--- src/rtl/dma_channel_arbiter.sv ---
// Four-channel DMA request arbiter: qualifies DREQ, picks a channel by fixed or
// rotating priority, holds the grant through service and drives DACK.
module dma_channel_arbiter #(
  parameter int NCH = 4,
  parameter int CW  = 2
) (
  input  logic           CLK,
  input  logic           RESET,
  input  logic [NCH-1:0] DREQ,
  input  logic [NCH-1:0] mask,
  input  logic           cmd_ctrl_dis,
  input  logic           cmd_rot_pri,
  input  logic           cmd_dreq_low,
  input  logic           cmd_dack_high,
  input  logic           sw_req_set,
  input  logic           sw_req_clr,
  input  logic [CW-1:0]  sw_req_ch,
  input  logic           svc_ack,
  input  logic           svc_done,
  input  logic           tc,
  input  logic           EOP_N,
  output logic           hrq_req,
  output logic [NCH-1:0] valid_dreq,
  output logic [CW-1:0]  grant_ch,
  output logic [NCH-1:0] DACK,
  output logic [NCH-1:0] req_status,
  output logic           busy
);

  localparam logic [1:0] S_IDLE = 2'd0;
  localparam logic [1:0] S_REQ  = 2'd1;
  localparam logic [1:0] S_SVC  = 2'd2;

  logic [1:0]     state_q, state_d;
  logic [CW-1:0]  grant_q, grant_d;
  logic [NCH-1:0] valid_q, valid_d;
  logic [NCH-1:0] swreq_q, swreq_d;
  logic [CW-1:0]  hi_q, hi_d;

  logic [NCH-1:0] pend;
  logic [NCH-1:0] eff;
  logic [CW-1:0]  hi_arb;
  logic [CW-1:0]  win;
  logic [CW-1:0]  idx;
  logic           svc_end;

  assign pend   = ((DREQ ^ {NCH{cmd_dreq_low}}) & ~mask) | swreq_q;
  assign eff    = pend & ~{NCH{cmd_ctrl_dis}};
  assign hi_arb = cmd_rot_pri ? hi_q : '0;

  // Scan from the farthest candidate back to hi so the nearest set bit wins.
  always_comb begin
    win = '0;
    idx = '0;
    for (int k = NCH - 1; k >= 0; k--) begin
      idx = CW'((int'(hi_arb) + k) % NCH);
      if (eff[idx]) win = idx;
    end
  end

  assign svc_end = (state_q == S_SVC) && (svc_done || !EOP_N);

  always_comb begin
    state_d = state_q;
    grant_d = grant_q;
    valid_d = valid_q;
    hi_d    = hi_q;
    swreq_d = swreq_q;

    if (sw_req_set) swreq_d[sw_req_ch] = 1'b1;
    if (sw_req_clr) swreq_d[sw_req_ch] = 1'b0;

    case (state_q)
      S_IDLE: begin
        if (|eff) begin
          state_d       = S_REQ;
          grant_d       = win;
          valid_d       = '0;
          valid_d[win]  = 1'b1;
        end
      end
      S_REQ: begin
        if (svc_ack) begin
          state_d = S_SVC;
        end else if (!EOP_N || !eff[grant_q]) begin
          state_d = S_IDLE;
          grant_d = '0;
          valid_d = '0;
        end
      end
      S_SVC: begin
        if (svc_end) begin
          state_d = S_IDLE;
          grant_d = '0;
          valid_d = '0;
          if (cmd_rot_pri) hi_d = CW'((int'(grant_q) + 1) % NCH);
          if ((svc_done && tc) || !EOP_N) swreq_d[grant_q] = 1'b0;
        end
      end
      default: begin
        state_d = S_IDLE;
        grant_d = '0;
        valid_d = '0;
      end
    endcase
  end

  always_ff @(posedge CLK) begin
    if (!RESET) begin
      state_q <= S_IDLE;
      grant_q <= '0;
      valid_q <= '0;
      swreq_q <= '0;
      hi_q    <= '0;
    end else begin
      state_q <= state_d;
      grant_q <= grant_d;
      valid_q <= valid_d;
      swreq_q <= swreq_d;
      hi_q    <= hi_d;
    end
  end

  assign hrq_req    = (state_q == S_REQ) || (state_q == S_SVC);
  assign busy       = hrq_req;
  assign valid_dreq = valid_q;
  assign grant_ch   = grant_q;
  assign req_status = pend;
  assign DACK       = {NCH{~cmd_dack_high}} ^ ({NCH{state_q == S_SVC}} & valid_q);

endmodule
--- config.mk ---
export PLATFORM = ihp-sg13g2
export DESIGN_NAME = dma_channel_arbiter
export DESIGN_NICKNAME = d
export VERILOG_FILES = /design/src/rtl/dma_channel_arbiter.sv
export SDC_FILE = /design/constraint.sdc
export NUM_CORES = 1
export LEC_CHECK = 0
export BUFFER_PORTS_ARGS = -buffer_cell sg13g2_buf_2
export CORE_UTILIZATION = 35
export DETAILED_ROUTE_END_ITERATION = 10
export GPL_TIMING_DRIVEN = 0
export RECOVER_POWER = 50
export SLEW_MARGIN = 20
export SYNTH_ARGS = -nofsm -noshare
export SYNTH_HDL_FRONTEND = slang
export SYNTH_SLANG_ARGS = --single-unit
export TNS_END_PERCENT = 10
--- constraint.sdc ---
create_clock -name CLK -period 1.6 [get_ports CLK]
set_clock_uncertainty 0.05 [all_clocks]
set_input_delay 0.32 -clock CLK [delete_from_list [all_inputs] [get_ports CLK]]
set_output_delay 0.32 -clock CLK [all_outputs]
set_load 0.02 [all_outputs]
---- Word level (Yosys, flattened, before mapping) ----
Index checks and enable logic that the tools add are counted.
operators by class
  div/mod/pow operators ................... 0
  bitwise gates (word level) .............. 14
  add/subtract/negate cells ............... 4
  $lt $le $gt $ge ......................... 10
  multiplexer cells ....................... 39
  $mul .................................... 0
  shift-type cells ........................ 0
  reductions and logical operators ........ 16
  equality and inequality tests ........... 7
operators with widths
  cell                                                         count
  two-way mux 4 bit                                            9
  two-way mux 2 bit                                            11
  less-than comparator 2 x 3 -> 1 bit (second input constant)  7
  AND 4 bit                                                    5
  inverter 4 bit                                               4
  one-hot mux 2 bit (3 select lines)                           2
  one-hot mux 4 bit (3 select lines)                           1
  binary-select mux 1 bit (select 2 bit)                       5
  two-way mux 1 bit                                            8
  != test 2 bit (second input constant)                        4
  OR 4 bit                                                     2
  bitwise XOR 4 bit                                            2
  demux 1 bit (select 2 bit)                                   3
  >= comparator 2 x 1 -> 1 bit (second input constant)         3
  AND reduction 3 bit                                          2
  logical AND 1 bit                                            5
  adder 2 x 1 -> 2 bit (second input constant)                 2
  adder 2 bit (second input constant)                          2
  logical OR 1 bit                                             4
  AND reduction 4 bit                                          1
  OR reduction 4 bit                                           1
  != test 3 bit (second input constant)                        1
  equality test 2 x 1 -> 1 bit (second input constant)         1
  equality test 2 bit (second input constant)                  1
  other kinds (3)                                              4
word-level totals
  memories ................................ 0
  memory bits (writable) .................. 0
  bits in read-only memories .............. 0
  bits in registers ....................... 14
  latch bits .............................. 0
  logic and storage cells ................. 95

---- Logic depth before layout (Yosys ltp) ----
Gate-level depths: netlist of the first run.
  depth in word-level cells ............... 16
  depth in mapped cells ................... 8
  depth with buffers taken out ............ 8

---- Worst setup path before layout of the first run ----
OpenSTA, ideal clock, no wires.
  path type ............................... input-to-reg
  start ................................... input DREQ[0]
  end ..................................... register grant_q[0], in the netlist grant_ch[0]
  stages .................................. 7
  arrival ................................. 1.337 ns
  slack ................................... 0.094 ns
  data required time ...................... 1.431 ns
  buffers on the path ..................... 0
  cell sequence ........................... xnor2_1 o21ai_1 nor4_2 o21ai_1 nand3_1 and2_1 a21o_1
between the ends
  longest elaborated chain between the ends .. 12
  elaborated cells between the ends (all ways) .. 26
RTL lines
  what                                     RTL line  text
  start: declaration                       9         input logic [NCH-1:0] DREQ,
  bitwise XOR 4 bit (*)                    47        assign pend = ((DREQ ^ {NCH{cmd_dreq_low}}) & ~mask) | swreq_q;
  AND 4 bit (*)                            47
  OR 4 bit (*)                             47
  net req_status[0]                        26        output logic [NCH-1:0] req_status,
  AND 4 bit (*)                            48        assign eff = pend & ~{NCH{cmd_ctrl_dis}};
  binary-select mux 1 bit (select 2 bit)   57        if (eff[idx]) win = idx;
  two-way mux 1 bit (implied by the code)  57
  two-way mux 2 bit (4 in series)          57
  two-way mux 2 bit                        75        if (|eff) begin
  one-hot mux 2 bit (3 select lines)       73        case (state_q)
  end signal: assignment                   117       grant_q <= grant_d;
  end: declaration                         35        logic [CW-1:0] grant_q, grant_d;
Mark *: on every way through the listed nets, which the timed path passes. The rest lies on a longest branch. The select of a mux whose other input is x is not followed.
A chain may end at the register's enable or synchronous reset.

---- Final worst setup path of the first run ----
  start ................................... input cmd_dreq_low
  end ..................................... register valid_q[2], in the netlist valid_dreq[2]
between the ends
  longest elaborated chain between the ends .. 16
  elaborated cells between the ends (all ways) .. 31
RTL lines
  what                                                                                                              RTL line  text
  start: declaration                                                                                                13        input logic cmd_dreq_low,
  bitwise XOR 4 bit (*)                                                                                             47
  AND 4 bit (*)                                                                                                     47
  OR 4 bit (*)                                                                                                      47
  AND 4 bit (*)                                                                                                     48
  binary-select mux 1 bit (select 2 bit)                                                                            57
  two-way mux 1 bit (implied by the code)                                                                           57
  two-way mux 2 bit (4 in series)                                                                                   57
  less-than comparator 2 x 3 -> 1 bit (implied by the code) / >= comparator 2 x 1 -> 1 bit (equally long branches)  79        valid_d[win] = 1'b1;
  logical AND 1 bit (implied by the code)                                                                           79
  two-way mux 1 bit (implied by the code)                                                                           79
  demux 1 bit (select 2 bit)                                                                                        79
  two-way mux 4 bit                                                                                                 75
  one-hot mux 4 bit (3 select lines)                                                                                73
  end signal: assignment                                                                                            118       valid_q <= valid_d;
  end: declaration                                                                                                  36        logic [NCH-1:0] valid_q, valid_d;
Mark *: on every way between the ends. The rest lies on a longest branch, timed or not. The select of a mux whose other input is x is not followed.

==> run metrics, run 1 <==
outcome complete, no violations; largest net degree at the start of global routing 9; share of cells above drive strength 1 0.187; first-pass GRT wire length 6870 um; Synth Register Bits 14; total iterations of the first detailed-routing run 4; Crit. End Element register; CP max FO 6; Area growth, synth to finish 25.0%; drc violations 0; mux cell area share after synthesis 0.0187; total grt overflow 0; final instance area 0.00243 mm2; Cell Pwr Density 337 mW/mm2; routed wl Metal4 126 um; fmax 0.646 GHz; die width 109 um; drt wl/cell 21.8 um; YS warnings 1; worst slew pin tran 0.314 ns; Unique masters post-synth 30; max-fanout violation count 0; LEAKAGE 187 nW; Die Y 109 um; tap cell count 0; max cap viols 0; Clock Path Buffers 2; complex-gate fraction of the synthesized area 0.176; Metal3 wire length 1780 um; post-route ant nets 0; worst-skew pair later-pin latency 0.17 ns; via/cell ratio 5.72; Mapped Area 0.00194 mm2; violation count after the first detailed-routing iteration 92; clk root buf buf_4; vias in the first global route 1103; vias post-DR 1132; Final Non-Filler Cells 198; n_diodes 0; XOR/XNOR share of the synthesized area 0.0822; post-DP HPWL 3620 um; CORE AREA 0.00531 mm2; unrepaired setup endpoints after global routing no; crit share post-route 0.968; CTS tree built; port bufs 36; Initial Util 0.366; max_slew headroom 0.875; DRT Metal2 WL 2400 um; die area 0.0120 mm2; Fin. Hold Viols 0; Ports 38; WL final 4320 um; setup tns final 0 ns; Main synth FF type dfrbpq_1; H-tree Lvls 1; TritonCTS Buffers 3; Post-DP Area 0.00239 mm2; R2R depth 8; hold_buf cts 0; cells after synthesis 142; FP Rows 19; Seq/Total Area, Yosys 0.353; Final min period 1.55 ns; most frequent cells in the layout buf_2 (29), buf_1 (14), dfrbpq_1 (14), tiehi (14), inv_1 (12); clk sinks 14; fin. max-slew vios 0; crit path DAT 1.56 ns; gpl congestion 0.491; Critical Path RT 1.61 ns; antenna violations before repair 0; Post-Place Cells 195; final setup vio count 0; min-delay worst type reg -> reg; worst hold stages 1; WS Path Type in -> reg; Max VDD drop 4480 uV; simple-gate share of the synthesized area 0.310; most common cell after layout, fill and taps aside buf_2; largest family of logic cells by synthesized area simple AND/OR/NAND/NOR gates; Nets 222; clk slew on worst S/H paths 0.05 ns; startpoint class of the critical path primary input; total global-route track usage 0.0506; syn_area_per_cell 13.7 um2
## what timing repair did
item	CTS	global route
setup buffers	0	0
setup endpoints to repair	0	4
resized for setup	0	1
endpoints found under the hold margin	0	0
## per-layer routing
layer | track usage | up-vias | part of all wire
Metal3 | 0.0719 | 32 | 0.41
Metal5 | 0 | - | 0.0025
Metal1 | - | 600 | -
Metal4 | 0 | 2 | 0.029
Metal2 | 0.140 | 498 | 0.56
## state kept, by name, summed over array words and instances, names as in the netlist
| signal | cells |
|---|---|
| hi_q | 2 |
| state_q | 2 |
| grant_ch | 2 |
| swreq_q | 4 |
| valid_dreq | 4 |
## cell usage after synthesis, types with 2 or more instances
cell	n	area share
a21o_1	5	0.033
a21oi_1	10	0.047
a221oi_1	2	0.015
a22oi_1	4	0.022
and2_1	4	0.019
and3_1	4	0.026
buf_1	3	0.011
dfrbpq_1	14	0.35
inv_1	12	0.034
mux2_1	2	0.019
nand2_1	8	0.030
nand2b_1	5	0.023
nand3_1	9	0.042
nand3b_1	3	0.020
nand4_1	3	0.017
nor2_1	10	0.037
nor2b_1	7	0.033
nor3_1	5	0.023
nor4_1	2	0.011
o21ai_1	11	0.051
xnor2_1	2	0.015
xor2_1	9	0.067
## where the power goes
part	internal (W)	switching (W)
Combinational	0.0000728	0.000107
Sequential	0.000495	0.00000777
Clock	0.0000691	0.0000672
## metrics by stage
| stage | hold slack [ns] | setup WS [ns] | util | total power [W] |
|---|---|---|---|---|
| detailed placement | 0.220 | -0.119 | 0.450 | 0.000689 |
| CTS | 0.244 | 0.0639 | 0.459 | 0.000829 |
| finish | 0.244 | 0.0520 | 0.457 | 0.000818 |
| global route | 0.258 | 0.0133 | 0.457 | 0.000861 |
| floorplan | 0.209 | 0.0938 | - | 0.000617 |
| global placement | 0.219 | -0.117 | 0.445 | 0.000684 |
## worst paths after layout
path	slack, ns	end	start
setup / recovery	0.05	valid_dreq[2]	cmd_dreq_low
hold / removal	0.24	state_q[0]	state_q[1]
setup reg to reg	0.16	valid_dreq[2]	grant_ch[0]
hold reg to reg	0.24	state_q[0]	state_q[1]
## critical path, stage by stage
cell and delay, ns:
buf_2 0.10, xor2_1 0.11, a21oi_1 0.23, inv_2 0.11, nor4_2 0.23, o21ai_1 0.09
nand3_1 0.11, and2_1 0.13, a21o_1 0.11
## kinds of logic after synthesis
group	after synthesis
and+or+nand+nor	64
AOI/OAI and AO/OA	33
buffers and inverters	17
DFF	14
xor gates and xnor gates	11
muxes	2
other	1
## final cells by class
class	count	area, um2
tie cells	14	102
multi-input cells	110	1140
repair buffers	40	343
flip-flops and latches	14	686
fillers	343	2880
clock buffers	3	43.5
inverters	13	72.6
plain buffers	4	36.3
No activity file was read; power rests on OpenSTA's default activity.
==> inputs of run 2 (changes only) <==
GPL_TIMING_DRIVEN = default   (was 0)
==> run metrics, run 2 (synthesis results as in run 1) <==
TritonCTS Buffers 3 (unchanged); WL final 4750 um (+9.8%); total iterations of the first detailed-routing run 4 (unchanged); vias in the first global route 1173 (+6.3%); Final Power 0.000841 W (+2.8%); hold_buf cts 0 (unchanged); port bufs 37 (+2.8%); fin. max-slew vios 0 (unchanged); post-DP HPWL 3900 um (+7.7%); r2r setup slk 0.28 ns (+0.12 ns); H-tree Lvls 1 (unchanged); Metal3 wire length 1940 um (+9.0%); n_diodes 0 (unchanged); Worst Path Buf+Inv 1 (-1); min-delay worst type reg -> reg; Final Non-Filler Cells 202 (+2.0%); worst flop-to-flop path endpoint valid_dreq[2]; Filler Cells Inserted 363 (+5.8%); Largest delay share family, worst path compound AO/OA/AOI/OAI gates; WS Path Type in -> reg; share of cells above drive strength 1 0.203 (+0.0161); combinational fraction of design power 0.226 (+0.007); P_int 0.000641 W (+0.73%); final setup vio count 0 (unchanged); clk slew on worst S/H paths 0.06 ns (about the same); max-fanout violation count 0 (unchanged); final core utilization 0.464 (+0.00718); Sw Ratio 0.238 (+0.0156); worst hold start state_q[1]; tap cell count 0 (unchanged); Slowest cell on crit path o21ai_1; CTS tree built; reg2reg start hi_q[0]; critical-path cell list buf_2, xnor2_1, o21ai_1, a21o_1, a221oi_1, nor3_1, nand2b_1, o21ai_1; routed wl Metal4 75 um (-40%); Clock Power Share 0.176 (+0.009); most common cell after layout, fill and taps aside buf_2; Ports 38 (unchanged); Post-DP Area 0.00241 mm2 (+0.68%); Die Y 109 um (unchanged); post-route ant nets 0 (unchanged); vias post-DR 1176 (+3.9%); Nets 226 (+1.8%); FP Rows 19 (unchanged); CORE AREA 0.00531 mm2 (unchanged); final instance area 0.00247 mm2 (+1.6%); Max VDD drop 2200 uV (-51%); CP most frequent cell o21ai_1; max_slew headroom 0.874 (about the same); gpl congestion 0.486 (-1.0%); sequential power share 0.598 (-0.016); startpoint class of the critical path primary input; most frequent cells in the layout buf_2 (31), buf_1 (17), dfrbpq_1 (14), tiehi (14); antenna violations before repair 0 (unchanged); largest net degree at the start of global routing 9 (unchanged); Fin. Hold Viols 0 (unchanged); crit path DAT 1.44 ns (-0.12 ns); critical path's largest stage delay 0.24 ns (about the same); LEAKAGE 181 nW (-3.3%); worst-skew pair later-pin latency 0.18 ns (about the same); die area 0.0120 mm2 (unchanged); worst hold stages 1 (unchanged); Cell Pwr Density 341 mW/mm2 (+1.2%); fmax 0.692 GHz (+7.1%); worst slew pin tran 0.315 ns (+0.00127 ns); setup ws final 0.155 ns (+0.103 ns); max cap viols 0 (unchanged); DRT Metal2 WL 2730 um (+14%); drc violations 0 (unchanged); unrepaired setup endpoints after global routing no; Post-Place Cells 198 (+1.5%); crit share post-route 0.903 (-0.0642); Psw 0.000200 W (+10%); Crit. End Element register; Final min period 1.45 ns (-0.103 ns); outcome complete, no violations; clk sinks 14 (unchanged); via/cell ratio 5.82 (+1.8%); drt wl/cell 23.5 um (+7.7%); violation count after the first detailed-routing iteration 98 (+6.5%); R2R depth 7 (-1); pre-CTS setup slack -0.0954 ns (+0.0236 ns); total grt overflow 0 (unchanged); Clock Path Buffers 2 (unchanged); clk root buf buf_4; die width 109 um (unchanged); first-pass GRT wire length 7430 um (+8.2%); total global-route track usage 0.0554 (+0.00481); Initial Util 0.366 (unchanged); CP max FO 5 (-1); Area growth, synth to finish 27.0%; Critical Path RT 1.60 ns (about the same); hold path endpoint state_q[0]
[run 2: cell types whose count changed in the layout (fill, tap and decap cells not counted)]
| cell | before | now |
|---|---|---|
| buf_4 | 4 | 3 |
| a21oi_2 | 0 | 2 |
| inv_1 | 12 | 11 |
| buf_1 | 14 | 17 |
| buf_2 | 29 | 31 |
| a21oi_1 | 11 | 9 |
| inv_2 | 1 | 2 |
[run 2: cell type report]
class / instances / area, um2 / share of cell area
multi-input combinational: 110 / 1160 / 0.469
tie: 14 / 102 / 0.0412
timing repair buffer: 48 / 405 / 0.164
sequential: 14 / 686 / 0.278
inverter: 13 / 74.4 / 0.0302
clock buffer: 3 / 43.5 / 0.0177
[run 2: worst max-delay path by stage]
stage	from	end	slack, ns	cells past startpoint
2_1_floorplan	DREQ[0]	grant_ch[0]	0.09	7
3_3_place_gp	cmd_dreq_low	valid_dreq[1]	-0.06	10
3_5_place_dp	cmd_dreq_low	valid_dreq[0]	-0.1	10
4_1_cts	cmd_dreq_low	valid_dreq[0]	0.09	10
5_1_grt	cmd_dreq_low	valid_dreq[1]	0.03	10
6_report	cmd_dreq_low	valid_dreq[0]	0.15	8
[run 2: timing repair]
action	4_1_cts	5_1_grt
endpoints found under the hold margin	0	0
endpoints found under the setup margin	0	5
setup buffers	0	1
resized for setup	0	3
[run 2: metrics by stage]
step           setup TNS [ns]  hold WS, ns
6_report                    0        0.243
5_1_grt                     0        0.269
4_1_cts                     0        0.247
3_5_place_dp           -0.372        0.240
3_3_place_gp           -0.122        0.220
2_1_floorplan               0        0.209
[run 2: worst reg2reg max path, stage by stage (launching register included)]
cell      delay [ns]
dfrbpq_1        0.25
xor2_1          0.15
nand2_1         0.09
mux2_1          0.14
nor4_1          0.21
nor3_1          0.12
and2_1          0.10
a21o_1          0.10
[run 2: power by group through the flow]
stage	Clock (W)	Sequential, W	Combinational, W
after detailed placement	0	0.000511	0.000186
final	0.000148	0.000503	0.000190
after CTS	0.000154	0.000503	0.000187
after floorplan	0	0.000514	0.000104
after global routing	0.000164	0.000505	0.000209
after global placement	0	0.000510	0.000182
[run 2: routing by layer]
metal   GRT usage  share of wire  up-vias
Metal2      0.151           0.57      538
Metal1          -              -      611
Metal3     0.0805           0.41       27
Metal5          0              0        -
Metal4          0          0.016        0
==> inputs of run 3 (changes only) <==
CORE_AREA = 18 18 81 84   (was default)
CORE_UTILIZATION = default   (was 35)
DIE_AREA = 0 0 99 102   (was default)
PLACE_DENSITY = 0.77   (was default)
==> run metrics, run 3 (synthesis results as in run 1) <==
Fin. Hold Viols 0 (unchanged); max_slew headroom 0.883 (+0.00816); clk slew on worst S/H paths 0.09 ns (+0.03 ns); Crit. End Element output pin; worst slew pin tran 0.294 ns (-0.0205 ns); total iterations of the first detailed-routing run 4 (unchanged); final core utilization 0.601 (+0.136); reg2reg start grant_ch[0]; post-DP HPWL 3700 um (-5.2%); antenna violations before repair 0 (unchanged); CTS tree built; startpoint class of the critical path register; r2r setup slk 0.30 ns (+0.02 ns); drc violations 0 (unchanged); share of cells above drive strength 1 0.191 (-0.0120); fmax 0.695 GHz (+0.43%); worst-skew pair later-pin latency 0.19 ns (about the same); crit path DAT 1.07 ns (-0.37 ns); drt wl/cell 21.9 um (-6.9%); hold_buf cts 0 (unchanged); worst hold start state_q[1]; WS Path Type reg -> out; Max VDD drop 2700 uV (+23%); FP Rows 17 (-2); WL final 4350 um (-8.3%); final instance area 0.00241 mm2 (-2.3%); post-CTS setup buffer count 0 (unchanged); min-delay worst type reg -> reg; total grt overflow 0 (unchanged); H-tree Lvls 1 (unchanged); first-pass GRT wire length 7120 um (-4.2%); TritonCTS Buffers 3 (unchanged); Final Non-Filler Cells 199 (-1.5%); fin. max-slew vios 0 (unchanged); setup tns final 0 ns (unchanged); Area growth, synth to finish 24.1%; tap cell count 0 (unchanged); Nets 223 (-1.3%); die area 0.0101 mm2 (-16%); final setup vio count 0 (unchanged); violation count after the first detailed-routing iteration 115 (+17%); Filler Cells Inserted 230 (-37%); vias post-DR 1140 (-3.1%); clk sinks 14 (unchanged); most common cell after layout, fill and taps aside buf_2; Cell Pwr Density 327 mW/mm2 (-4.0%); clk root buf buf_2; Die Y 102 um (-6.8%); max cap viols 0 (unchanged); Post-Place Cells 196 (-1.0%); most frequent cells in the layout buf_2 (34), dfrbpq_1 (14), tiehi (14), buf_1 (14), inv_1 (12); Hold Slack 0.256 ns (+0.0125 ns); outcome complete, no violations; post-route ant nets 0 (unchanged); n_diodes 0 (unchanged); Ports 38 (unchanged); Critical path origin state_q[1]; Critical Path RT 1.23 ns (-0.37 ns); post-CTS sizing 0 (unchanged); Initial Util 0.484 (+0.118); Metal3 wire length 1730 um (-11%); gpl congestion 0.526 (+8.1%); CORE AREA 0.00401 mm2 (-24%); die width 99 um (-9.6%); LEAKAGE 109 nW (-40%); unrepaired setup endpoints after global routing no; max-fanout violation count 0 (unchanged); vias in the first global route 1175 (+0.17%); DRT Metal2 WL 2400 um (-12%); Post-DP Area 0.00240 mm2 (-0.53%); largest net degree at the start of global routing 9 (unchanged); CP max FO 8 (+3); crit share post-route 0.899 (-0.00383); Final min period 1.44 ns (-0.00613 ns); routed wl Metal4 217 um (+190%); Clock Path Buffers 2 (unchanged); total global-route track usage 0.0637 (+0.00829); via/cell ratio 5.73 (-1.6%); port bufs 37 (unchanged)
run 3: cell count changes in the layout (fill, tap and decap cells not counted):
| cell | previous run | this run |
|---|---|---|
| buf_2 | 31 | 34 |
| buf_4 | 3 | 0 |
| nor4_1 | 1 | 2 |
| inv_2 | 2 | 1 |
| a21oi_1 | 9 | 10 |
| inv_1 | 11 | 12 |
| a21oi_2 | 2 | 1 |
| nor4_2 | 2 | 1 |
| buf_1 | 17 | 14 |
run 3: worst max-delay path, stage by stage (launching register included):
cell and delay [ns]:
dfrbpq_1 0.23, nor2b_1 0.29, nand2_1 0.13, xor2_1 0.12, buf_2 0.11
run 3: where the power goes:
group          total [W]  switching, W  internal (W)
clock network   0.000110     0.0000718     0.0000379
logic           0.000178      0.000104     0.0000743
registers       0.000501     0.0000110      0.000490
run 3: final timing paths:
kind	end	cells after the start
setup / recovery	DACK[3]	4
hold / removal	state_q[0]	1
setup reg to reg	valid_dreq[2]	7
hold reg to reg	state_q[0]	1
run 3: routing by layer:
layer / GRT usage / share of wire / up-vias
Metal1: - / - / 602
Metal2: 0.172 / 0.55 / 493
Metal3: 0.0899 / 0.40 / 45
Metal4: 0.00188 / 0.050 / 0
Metal5: 0 / 0 / -
run 3: final cells by class:
type                    count  area [um2]  share of cell area
repair buffers             45         383               0.159
clock buffers               3        27.2              0.0113
flip-flops and latches     14         686               0.285
inverters                  13        72.6              0.0301
multi-input cells         110        1140               0.473
tie cells                  14         102              0.0422
run 3: metrics by stage:
step,total power (W),setup WS [ns]
after CTS,0.000795,0.139
after detailed placement,0.000690,0.0391
after global placement,0.000686,0.0516
final,0.000789,0.161
after global routing,0.000829,0.00636
after floorplan,0.000617,0.0938
